## config.mk

```make
export PLATFORM = asap7
export DESIGN_NAME = multicycle_control
export DESIGN_NICKNAME = d
export VERILOG_FILES = /design/src/rtl/multicycle_control.sv
export SDC_FILE = /design/constraint.sdc
export NUM_CORES = 1
export LEC_CHECK = 0
export BUFFER_PORTS_ARGS = -buffer_cell BUFx2_ASAP7_75t_R
export CORE_MARGIN = 2.5
export CORE_UTILIZATION = 50
export CORNER = TC
export CTS_BUF_LIST = BUFx2_ASAP7_75t_R BUFx4_ASAP7_75t_R BUFx8_ASAP7_75t_R
export CTS_CLUSTER_SIZE = 16
export DETAILED_ROUTE_END_ITERATION = 8
export PLACE_DENSITY_LB_ADDON = 0.25
export SLEW_MARGIN = 20
export SYNTH_ARGS = -nofsm -noshare
export SYNTH_HDL_FRONTEND = slang
export SYNTH_SLANG_ARGS = --single-unit
```

## constraint.sdc

```tcl
# times in ps, capacitances in fF
create_clock -name clk -period 389 [get_ports clk]
set_input_delay 77.8 -clock clk [delete_from_list [all_inputs] [get_ports clk]]
set_output_delay 77.8 -clock clk [all_outputs]
set_load 3 [all_outputs]
```

## src/rtl/multicycle_control.sv

```systemverilog
// Main control FSM for the multi-cycle MIPS datapath: sequences fetch/decode/execute steps,
// drives every datapath enable and mux select, and counts retired instructions.
module multicycle_control #(
  parameter logic [5:0] OP_RTYPE = 6'h00,
  parameter logic [5:0] OP_LW    = 6'h23,
  parameter logic [5:0] OP_SW    = 6'h2B,
  parameter logic [5:0] OP_BEQ   = 6'h04,
  parameter logic [5:0] OP_J     = 6'h02,
  parameter logic [5:0] OP_ADDI  = 6'h08
) (
  input  logic        clk,
  input  logic        rst,
  input  logic [5:0]  opcode,
  input  logic        mem_ready,
  output logic        pc_write,
  output logic        pc_write_cond,
  output logic        i_or_d,
  output logic        mem_read,
  output logic        mem_write,
  output logic        ir_write,
  output logic        mem_to_reg,
  output logic        reg_dst,
  output logic        reg_write,
  output logic        alu_src_a,
  output logic [1:0]  alu_src_b,
  output logic [1:0]  alu_op,
  output logic [1:0]  pc_source,
  output logic        illegal_op,
  output logic [3:0]  state,
  output logic [31:0] retired
);

  localparam logic [3:0] StFetch   = 4'd0;
  localparam logic [3:0] StDecode  = 4'd1;
  localparam logic [3:0] StMemAddr = 4'd2;
  localparam logic [3:0] StMemRd   = 4'd3;
  localparam logic [3:0] StMemWb   = 4'd4;
  localparam logic [3:0] StMemWr   = 4'd5;
  localparam logic [3:0] StExec    = 4'd6;
  localparam logic [3:0] StRWb     = 4'd7;
  localparam logic [3:0] StBranch  = 4'd8;
  localparam logic [3:0] StJump    = 4'd9;
  localparam logic [3:0] StAddiEx  = 4'd10;
  localparam logic [3:0] StAddiWb  = 4'd11;

  logic [3:0]  state_q, state_d;
  logic [31:0] retired_q, retired_d;
  logic        retire;
  logic        illegal_raw;
  logic        pc_write_raw, pc_write_cond_raw, ir_write_raw;
  logic        reg_write_raw, mem_write_raw, mem_read_raw;

  always_comb begin
    state_d           = StFetch;
    retire            = 1'b0;
    illegal_raw       = 1'b0;
    pc_write_raw      = 1'b0;
    pc_write_cond_raw = 1'b0;
    ir_write_raw      = 1'b0;
    reg_write_raw     = 1'b0;
    mem_write_raw     = 1'b0;
    mem_read_raw      = 1'b0;
    i_or_d            = 1'b0;
    mem_to_reg        = 1'b0;
    reg_dst           = 1'b0;
    alu_src_a         = 1'b0;
    alu_src_b         = 2'd0;
    alu_op            = 2'd0;
    pc_source         = 2'd0;
    case (state_q)
      StFetch: begin
        mem_read_raw = 1'b1;
        alu_src_b    = 2'd1;
        ir_write_raw = mem_ready;
        pc_write_raw = mem_ready;
        state_d      = mem_ready ? StDecode : StFetch;
      end
      StDecode: begin
        alu_src_b = 2'd3;
        if (opcode == OP_LW || opcode == OP_SW) state_d = StMemAddr;
        else if (opcode == OP_RTYPE)            state_d = StExec;
        else if (opcode == OP_BEQ)              state_d = StBranch;
        else if (opcode == OP_J)                state_d = StJump;
        else if (opcode == OP_ADDI)             state_d = StAddiEx;
        else                                    illegal_raw = 1'b1;
      end
      StMemAddr: begin
        alu_src_a = 1'b1;
        alu_src_b = 2'd2;
        if (opcode == OP_LW)      state_d = StMemRd;
        else if (opcode == OP_SW) state_d = StMemWr;
      end
      StMemRd: begin
        mem_read_raw = 1'b1;
        i_or_d       = 1'b1;
        state_d      = mem_ready ? StMemWb : StMemRd;
      end
      StMemWb: begin
        reg_write_raw = 1'b1;
        mem_to_reg    = 1'b1;
        retire        = 1'b1;
      end
      StMemWr: begin
        mem_write_raw = 1'b1;
        i_or_d        = 1'b1;
        state_d       = mem_ready ? StFetch : StMemWr;
        retire        = mem_ready;
      end
      StExec: begin
        alu_src_a = 1'b1;
        alu_op    = 2'd2;
        state_d   = StRWb;
      end
      StRWb: begin
        reg_write_raw = 1'b1;
        reg_dst       = 1'b1;
        retire        = 1'b1;
      end
      StBranch: begin
        alu_src_a         = 1'b1;
        alu_op            = 2'd1;
        pc_write_cond_raw = 1'b1;
        pc_source         = 2'd1;
        retire            = 1'b1;
      end
      StJump: begin
        pc_write_raw = 1'b1;
        pc_source    = 2'd2;
        retire       = 1'b1;
      end
      StAddiEx: begin
        alu_src_a = 1'b1;
        alu_src_b = 2'd2;
        state_d   = StAddiWb;
      end
      StAddiWb: begin
        reg_write_raw = 1'b1;
        retire        = 1'b1;
      end
      default: ;
    endcase
  end

  // Strobes that could disturb architectural state are suppressed while reset is held.
  assign pc_write      = pc_write_raw      & ~rst;
  assign pc_write_cond = pc_write_cond_raw & ~rst;
  assign ir_write      = ir_write_raw      & ~rst;
  assign reg_write     = reg_write_raw     & ~rst;
  assign mem_write     = mem_write_raw     & ~rst;
  assign mem_read      = mem_read_raw      & ~rst;
  assign illegal_op    = illegal_raw       & ~rst;

  assign retired_d = retire ? retired_q + 32'd1 : retired_q;

  always_ff @(posedge clk) begin
    if (rst) begin
      state_q   <= StFetch;
      retired_q <= 32'd0;
    end else begin
      state_q   <= state_d;
      retired_q <= retired_d;
    end
  end

  assign state   = state_q;
  assign retired = retired_q;

endmodule

```

==> results of run 1 <==
==> routing by layer <==
| metal | GRT usage, % | up-vias |
|---|---|---|
| M1 | - | 1202 |
| M2 | 11.03 | 1498 |
| M3 | 10.21 | 179 |
| M4 | 3.806 | 35 |
| M5 | 1.760 | 0 |
| M6 | 0 | 0 |
| M7 | 0 | - |
==> flip-flops by register name (all words and copies together), names as in the netlist <==
register / cells
retired: 32
state: 4
==> power breakdown <==
part           switching (mW)  internal (mW)  total [mW]
sequential           0.000937          0.109       0.110
clock                  0.0396         0.0161      0.0557
combinational          0.0170         0.0118      0.0289
==> what timing repair did <==
item	in CTS	in global routing
endpoints found under the hold margin	0	0
setup buffers	0	1
setup endpoints to repair	0	1
resized for setup	0	1
==> cell type report <==
| class | count | area [um2] |
|---|---|---|
| multi-input cells | 204 | 22.16 |
| clock inverters | 3 | 0.2187 |
| fillers | 409 | 26.35 |
| well taps | 60 | 1.750 |
| inverters | 49 | 2.172 |
| flip-flops and latches | 36 | 10.51 |
| repair buffers | 69 | 5.147 |
| clock buffers | 5 | 0.3645 |
==> kinds of logic (layout without fill, tap and decap cells) <==
group,count (synthesis),in the layout,share of synthesized area [%]
xor gates and xnor gates,7,7,3.079
and+or+nand+nor,135,135,35.55
DFF,36,36,28.79
buffers and inverters,70,126,10.44
AOI/OAI and AO/OA,62,62,22.15
==> placed cells by master, fill, tap and decap left out <==
cell and n:
BUFx2 66, INVx1 47, DFFHQNx1 35, OR3x1 24
OR4x1 22, AND3x1 21, AND2x2 17, OAI21x1 16
OA21x2 16, AND4x1 12, NOR2x1 11, AO21x1 9
OA31x2 9, OR2x2 8, BUFx3 8, OR5x1 6
XNOR2x2 5, NOR3x1 5, NAND2x1 5, AND5x1 4
INVx2 3, XOR2x2 2, AOI21x1 2, AO32x1 2
OA211x2 2, AO31x2 2, AO22x1 1, AOI211x1 1
AO221x1 1, AOI221x1 1, INVx3 1, INVx4 1
DFFHQNx2 1
==> final timing paths <==
kind	to	slack [ps]	startpoint	cells after the start
max reg2reg	retired[30]	43	retired[7]	5
min reg2reg	retired[11]	61	retired[11]	1
min	retired[11]	61	retired[11]	1
max	reg_write	14	state[1]	5
==> through the flow <==
stage	hold slack (ps)	cells	worst slack, ps	power, mW	utilization [%]
after detailed placement	63.13	417	50.82	0.1444	60.64
after CTS	60.11	425	5.936	0.1957	61.49
final	61.40	426	14.41	0.1951	61.63
after floorplan	58.60	310	74.55	0.1375	-
after global placement	62.69	417	53.28	0.1443	60.64
after global routing	58.96	426	0.5415	0.2004	61.63
==> worst reg2reg max path, stage by stage (launching register included) <==
cell	delay, ps
DFFHQNx1	71
OR5x1	68
OR3x1	43
OR4x1	76
OR5x1	63
OAI21x1	10
==> impl_metrics.tcl, run 1 <==
set metrics [dict create \
    outcome "completed" \
    syn_nets 319 \
    gp_congestion 0.5382 \
    cts_made_buffers 5 \
    syn_area_per_cell_um2 0.1176 \
    vias 2914 \
    setup_viol 0 \
    ys_ff_latch 36 \
    coreArea_um2 68.67 \
    nets 374 \
    path_class "reg -> out" \
    clock-sinks 36 \
    slew_headroom_pct 59.43 \
    grt_pass1_wl_um 1319 \
    cp_max_fo 9 \
    syn_area_um2 36.47 \
    hold_path_class "reg -> reg" \
    synthFlopType "DFFHQNx1" \
    diodes 0 \
    leakagePower_nw 40.28 \
    grt_use_total_pct 5.463 \
    drive_gt1_share_pct 38.52 \
    area_growth_pct 16.07 \
    grt.overflow.total 0 \
    fmax_mhz 2670 \
    setup_tns_ps 0 \
    dp_hpwl_um 658.5 \
    ys_seq_area_share_pct 28.79 \
    post-route-min-period_ps 374.6 \
    synth_commonest_cells "INVx1, DFFHQNx1, OR3x1, OR4x1, AND3x1" \
    min_period_over_period_pct 96.30 \
    yosysTopAreaCellShare_pct 28.79 \
    pin_count 62 \
    max_slew.worst_pin.slew_ps 129.8 \
    drv_cap 0 \
    first_iter_violations 138 \
    dr_wl_m4_um 123 \
    drt_drc_violations_left 0 \
    fp.dieH_um 13.54 \
    dieArea_um2 183.3 \
    start_util_pct 53.10 \
    yosys_warnings 1 \
    wl_m2_um 298 \
    grt_max_degree 20 \
    grt_pass1_vias 2670 \
    ant_nets 0 \
    io_buffers 61 \
    cts_max_level 2 \
    wl_um 839 \
    fin_area_um2 42.33 \
    vias_per_cell 6.840 \
    crit_required_ps 311 \
    crit_family "flip-flops" \
    syn_inst 310 \
    std_cell_rows 30 \
    cp_data_arrival_time_ps 297 \
    root_buffer "BUFx2" \
    startpoint_type "flop" \
    clockBufferDepth 2 \
    ir_drop_uv 1548 \
    holdBufCountCts 0 \
    critPathBufInv 2 \
    clk_pin_slew_ps 36 \
    slowest_delay_ps 83 \
    clk_latency_ps 55 \
    path_cells "INVx1, AND2x2, OR4x1, AOI21x1, BUFx2" \
    wl_m3_um 378 \
    fin_skew_ps 5.549 \
    yosys.cell_types.count 31 \
    cts_tree "done" \
    drv_slew 0 \
    cp-end-kind "output pin" \
    async_reset_ff_share_pct 0 \
    yosysTopAreaCell "DFFHQNx1" \
    rsz0062_at_grt "false" \
    wire_per_inst_um 1.969 \
    fp.dieW_um 13.54 \
    power_density_nw_per_um2 4609 \
    hold_viol_final 0 \
    yosysMostFrequentCell "INVx1" \
    yosys-top-cells-area "DFFHQNx1, OR4x1, OR3x1" \
    slowest_stage "DFFHQNx1" \
    top_layer "M5" \
    placed_area_um2 41.64 \
    firstDrtPassIters 3 \
]
Note: power is estimated with default switching activity, not from simulation.
==> run 2, diff against run 1 <==
--- a/config.mk
+++ b/config.mk
@@ -5,7 +5,7 @@
 export SDC_FILE = /design/constraint.sdc
 export NUM_CORES = 1
 export LEC_CHECK = 0
-export BUFFER_PORTS_ARGS = -buffer_cell BUFx2_ASAP7_75t_R
+export BUFFER_PORTS_ARGS = -buffer_cell BUFx4_ASAP7_75t_R
 export CORE_MARGIN = 2.5
 export CORE_UTILIZATION = 50
 export CORNER = TC
==> impl_metrics.tcl, run 2 (same netlist as run 1, synthesis figures left out) <==
set metrics [dict create \
    r2r_start "retired[7]" \
    drv_cap 0 \
    gp_congestion 0.5351 \
    fin_skew_ps 5.105 \
    hold_path_depth 2 \
    rsz0062_at_grt "false" \
    grt_max_degree 28 \
    cts_made_buffers 5 \
    path_cells "BUFx3, AND3x1, INVx1, OR4x1, NOR2x1, BUFx4" \
    drv_slew 0 \
    net-switching-power_mw 0.05427 \
    drive_gt1_share_pct 37.91 \
    io_buffers 61 \
    leakagePower_nw 45.41 \
    postCtsSetupRepairBufs 0 \
    rrSetupSlack_ps 42 \
    coreArea_um2 68.67 \
    pin_count 62 \
    max_slew.worst_pin.slew_ps 131.0 \
    wl_um 854 \
    switching_share_pct 27.03 \
    fillers 412 \
    cp_data_arrival_time_ps 298 \
    slew_headroom_pct 59.05 \
    hold_path_class "in -> reg" \
    clock-sinks 36 \
    clockBufferDepth 2 \
    fin_total_pwr_mw 0.2008 \
    crit_required_ps 311 \
    clk_latency_ps 53 \
    cp_max_fo 8 \
    final_common_cell "BUFx4" \
    worstHoldStart "rst" \
    slowest_delay_ps 78 \
    final_cells 424 \
    ctsResizeCount 0 \
    rr_endpoint "retired[30]" \
    firstDrtPassIters 4 \
    startpoint_type "flop" \
    diodes 0 \
    setup_tns_ps 0 \
    final_core_util_pct 64.06 \
    cts_tree "done" \
    fmax_mhz 2664 \
    root_buffer "BUFx2" \
    hold_viol_final 0 \
    vias_per_cell 6.908 \
    dp.cells 416 \
    cts_max_level 2 \
    start_util_pct 53.10 \
    largest_reg_flops 32 \
    path_class "reg -> out" \
    grt_pass1_wl_um 1342 \
    p_clk_share_pct 29.5 \
    nets 372 \
    slowest_stage "DFFHQNx1" \
    dr_wl_m4_um 114 \
    final_cell_mix "BUFx4, INVx1, DFFHQNx1, OR3x1, OR4x1" \
    outcome "completed" \
    fp.dieH_um 13.54 \
    clk_pin_slew_ps 33 \
    reg2regPathDepth 5 \
    cp-end-kind "output pin" \
    wl_m2_um 298 \
    pwr-share-comb_pct 15.6 \
    area_growth_pct 20.63 \
    ir_drop_uv 1215 \
    drt_drc_violations_left 0 \
    grt_use_total_pct 5.587 \
    dieArea_um2 183.3 \
    vias 2929 \
    wire_per_inst_um 2.014 \
    grt_pass1_vias 2747 \
    first_iter_violations 64 \
    std_cell_rows 30 \
    post-route-min-period_ps 375.4 \
    min_period_over_period_pct 96.50 \
    whs_endpoint "retired[11]" \
    ant_nets 0 \
    power_density_nw_per_um2 4564 \
    fp.dieW_um 13.54 \
    grt.overflow.total 0 \
    internal_power_mw 0.1464 \
    wl_m3_um 401 \
    dp_hpwl_um 662.9 \
    holdBufCountCts 0 \
    setup_viol 0 \
    pwr-share-seq_pct 54.9 \
]
[run 2: cell types whose count changed in the layout (fill, tap and decap cells not counted), sizes merged]
cell | previous run | this run
INV | 52 | 51
BUF | 74 | 73
[run 2: power groups by stage]
| stage | registers [mW] | logic, mW | clock network, mW |
|---|---|---|---|
| CTS | 0.110 | 0.0314 | 0.0599 |
| global placement | 0.115 | 0.0313 | 0 |
| global route | 0.110 | 0.0326 | 0.0628 |
| finish | 0.110 | 0.0313 | 0.0593 |
| floorplan | 0.115 | 0.0224 | 0 |
| detailed placement | 0.115 | 0.0313 | 0 |
[run 2: metal layers]
metal  up-vias  global-route usage (%)  share of wire (%)
M1        1198                       -                  -
M7           -                       0                  0
M4          32                   3.631                 13
M5           0                   1.939                4.6
M2        1551                   11.09                 35
M3         148                   10.71                 47
M6           0                       0                  0
[run 2: layout make-up]
class,instances,area [um2],share of cell area (%)
flip-flops and latches,36,10.50,23.86
well taps,60,1.750,3.977
clock buffers,6,0.5395,1.226
inverters,49,2.172,4.939
multi-input cells,204,22.16,50.38
clock inverters,2,0.1166,0.2652
repair buffers,67,6.751,15.35
[run 2: how the worst max path moves through the flow]
stage               start           to  slack [ps]  cells after the start
6_report         state[1]   illegal_op          14                      6
5_1_grt          state[1]   illegal_op           6                      6
4_1_cts          state[1]   illegal_op          13                      6
3_5_place_dp   retired[7]  retired[30]          49                      5
3_3_place_gp   retired[7]  retired[30]          54                      5
2_1_floorplan  retired[3]  retired[30]          75                      6
[run 2: stage by stage]
stage	hold WS (ps)	cell area, um2	setup WS (ps)
2_1_floorplan	58.60	36.46	74.55
3_3_place_gp	63.15	43.33	53.81
3_5_place_dp	64.18	43.33	49.43
4_1_cts	55.62	43.99	13.15
5_1_grt	55.43	43.99	5.878
6_report	58.16	43.99	13.63
[run 2: worst max-delay path: cells and delay by family (launching register included)]
family	cells	cell delay [ps]
flops	1	78
simple gates	3	91
buf+inv	3	75
==> run 3, diff against run 2 <==
--- a/config.mk
+++ b/config.mk
@@ -7,9 +7,8 @@
 export LEC_CHECK = 0
 export BUFFER_PORTS_ARGS = -buffer_cell BUFx4_ASAP7_75t_R
 export CORE_MARGIN = 2.5
-export CORE_UTILIZATION = 50
+export CORE_UTILIZATION = 45
 export CORNER = TC
-export CTS_BUF_LIST = BUFx2_ASAP7_75t_R BUFx4_ASAP7_75t_R BUFx8_ASAP7_75t_R
 export CTS_CLUSTER_SIZE = 16
 export DETAILED_ROUTE_END_ITERATION = 8
 export PLACE_DENSITY_LB_ADDON = 0.25
==> impl_metrics.tcl, run 3 (same netlist as run 1, synthesis figures left out) <==
set metrics [dict create \
    outcome "completed" \
    fmax_mhz 2744 \
    r2r_start "retired[3]" \
    first_iter_violations 146 \
    drive_gt1_share_pct 37.91 \
    ir_drop_uv 1364 \
    drv_cap 0 \
    final_cell_mix "BUFx4, INVx1, DFFHQNx1, OR3x1, OR4x1" \
    fp.dieW_um 14.00 \
    whs_ps 54.30 \
    final_cells 428 \
    nets 372 \
    slowest_delay_ps 62 \
    fin_skew_ps 6.284 \
    pin_count 62 \
    rsz0062_at_grt "false" \
    grt_pass1_vias 2727 \
    path_class "reg -> out" \
    vias_per_cell 6.813 \
    vias 2916 \
    clock-sinks 36 \
    cp-startpoint "state[3]" \
    drv_slew 0 \
    power_density_nw_per_um2 4916 \
    slew_headroom_pct 60.73 \
    setup_viol 0 \
    crit_required_ps 311 \
    wl_um 849 \
    grt.overflow.total 0 \
    startpoint_type "flop" \
    slowest_stage "DFFHQNx1" \
    final_common_cell "BUFx4" \
    wire_per_inst_um 1.984 \
    grt_pass1_wl_um 1348 \
    dieArea_um2 196.0 \
    min_period_over_period_pct 93.67 \
    cts_max_level 2 \
    fin_total_pwr_mw 0.2179 \
    worstHoldStart "rst" \
    path_cells "BUFx3, AND3x1, INVx1, OR4x1, NOR2x1, BUFx4" \
    seqCellArea_um2 10.50 \
    grt_use_total_pct 5.150 \
    drt_drc_violations_left 0 \
    fp.dieH_um 14.00 \
    dp_hpwl_um 661.3 \
    fillers 440 \
    ant_nets 0 \
    placed_area_um2 43.45 \
    largest_reg_flops 32 \
    postCtsSetupRepairBufs 0 \
    diodes 0 \
    post-route-min-period_ps 364.4 \
    area_growth_pct 21.59 \
    firstDrtPassIters 3 \
    leakagePower_nw 45.82 \
    gp_congestion 0.5502 \
    root_buffer "BUFx2" \
    io_buffers 61 \
    cts_made_buffers 5 \
    coreArea_um2 76.98 \
    std_cell_rows 32 \
    cp-end-kind "output pin" \
    cts_tree "done" \
    start_util_pct 47.37 \
    hold_path_class "in -> reg" \
    max_slew.worst_pin.slew_ps 125.7 \
    setup_tns_ps 0 \
    clockBufferDepth 2 \
    cp_max_fo 17 \
    cp_data_arrival_time_ps 287 \
    clk_pin_slew_ps 37 \
    grt_max_degree 25 \
    holdBufCountCts 0 \
    hold_viol_final 0 \
    clk_latency_ps 54 \
    ctsResizeCount 0 \
    fin_area_um2 44.34 \
    dp.cells 420 \
    multi_input_comb_area_um2 22.16 \
]
[run 3: cell count changes in the layout (fill, tap and decap cells not counted)]
cell    delta
BUFx10     +2
INVx2      -2
BUFx4f     +1
BUFx8      -1
[run 3: report_power, final]
| group | switching, mW | internal, mW |
|---|---|---|
| clock | 0.0374 | 0.0392 |
| sequential | 0.000909 | 0.110 |
| combinational | 0.0170 | 0.0139 |
[run 3: routing by layer]
metal	vias up	global-route usage, %	wire [um]
M7	-	0	0
M5	0	1.498	30
M1	1198	-	-
M6	0	0	0
M3	134	9.894	391
M4	35	3.345	102
M2	1549	10.43	324
[run 3: critical path: cells and delay by family (launching register included)]
kind / cells / cell delay [ps]
and+or+nand+nor: 3 / 95
buffers and inverters: 3 / 75
DFF: 1 / 62
[run 3: layout make-up]
| cell class | count | share of cell area, % |
|---|---|---|
| clock buffers | 8 | 2.006 |
| multi-input cells | 204 | 49.98 |
| flip-flops and latches | 36 | 23.68 |
| repair buffers | 67 | 15.23 |
| well taps | 64 | 4.209 |
| inverters | 49 | 4.900 |
[run 3: path summary, 6_finish.rpt]
path              slack, ps     endpoint  cells past startpoint
hold / removal           54  retired[11]                      2
setup reg to reg         48  retired[30]                      5
hold reg to reg          62  retired[11]                      1
setup / recovery         25   illegal_op                      6
[run 3: through the flow]
step                util (%)  worst slack, ps
floorplan                  -            74.55
global route           57.59            13.78
detailed placement     56.44            50.97
CTS                    57.59            22.73
global placement       56.44            55.20
finish                 57.59            24.63
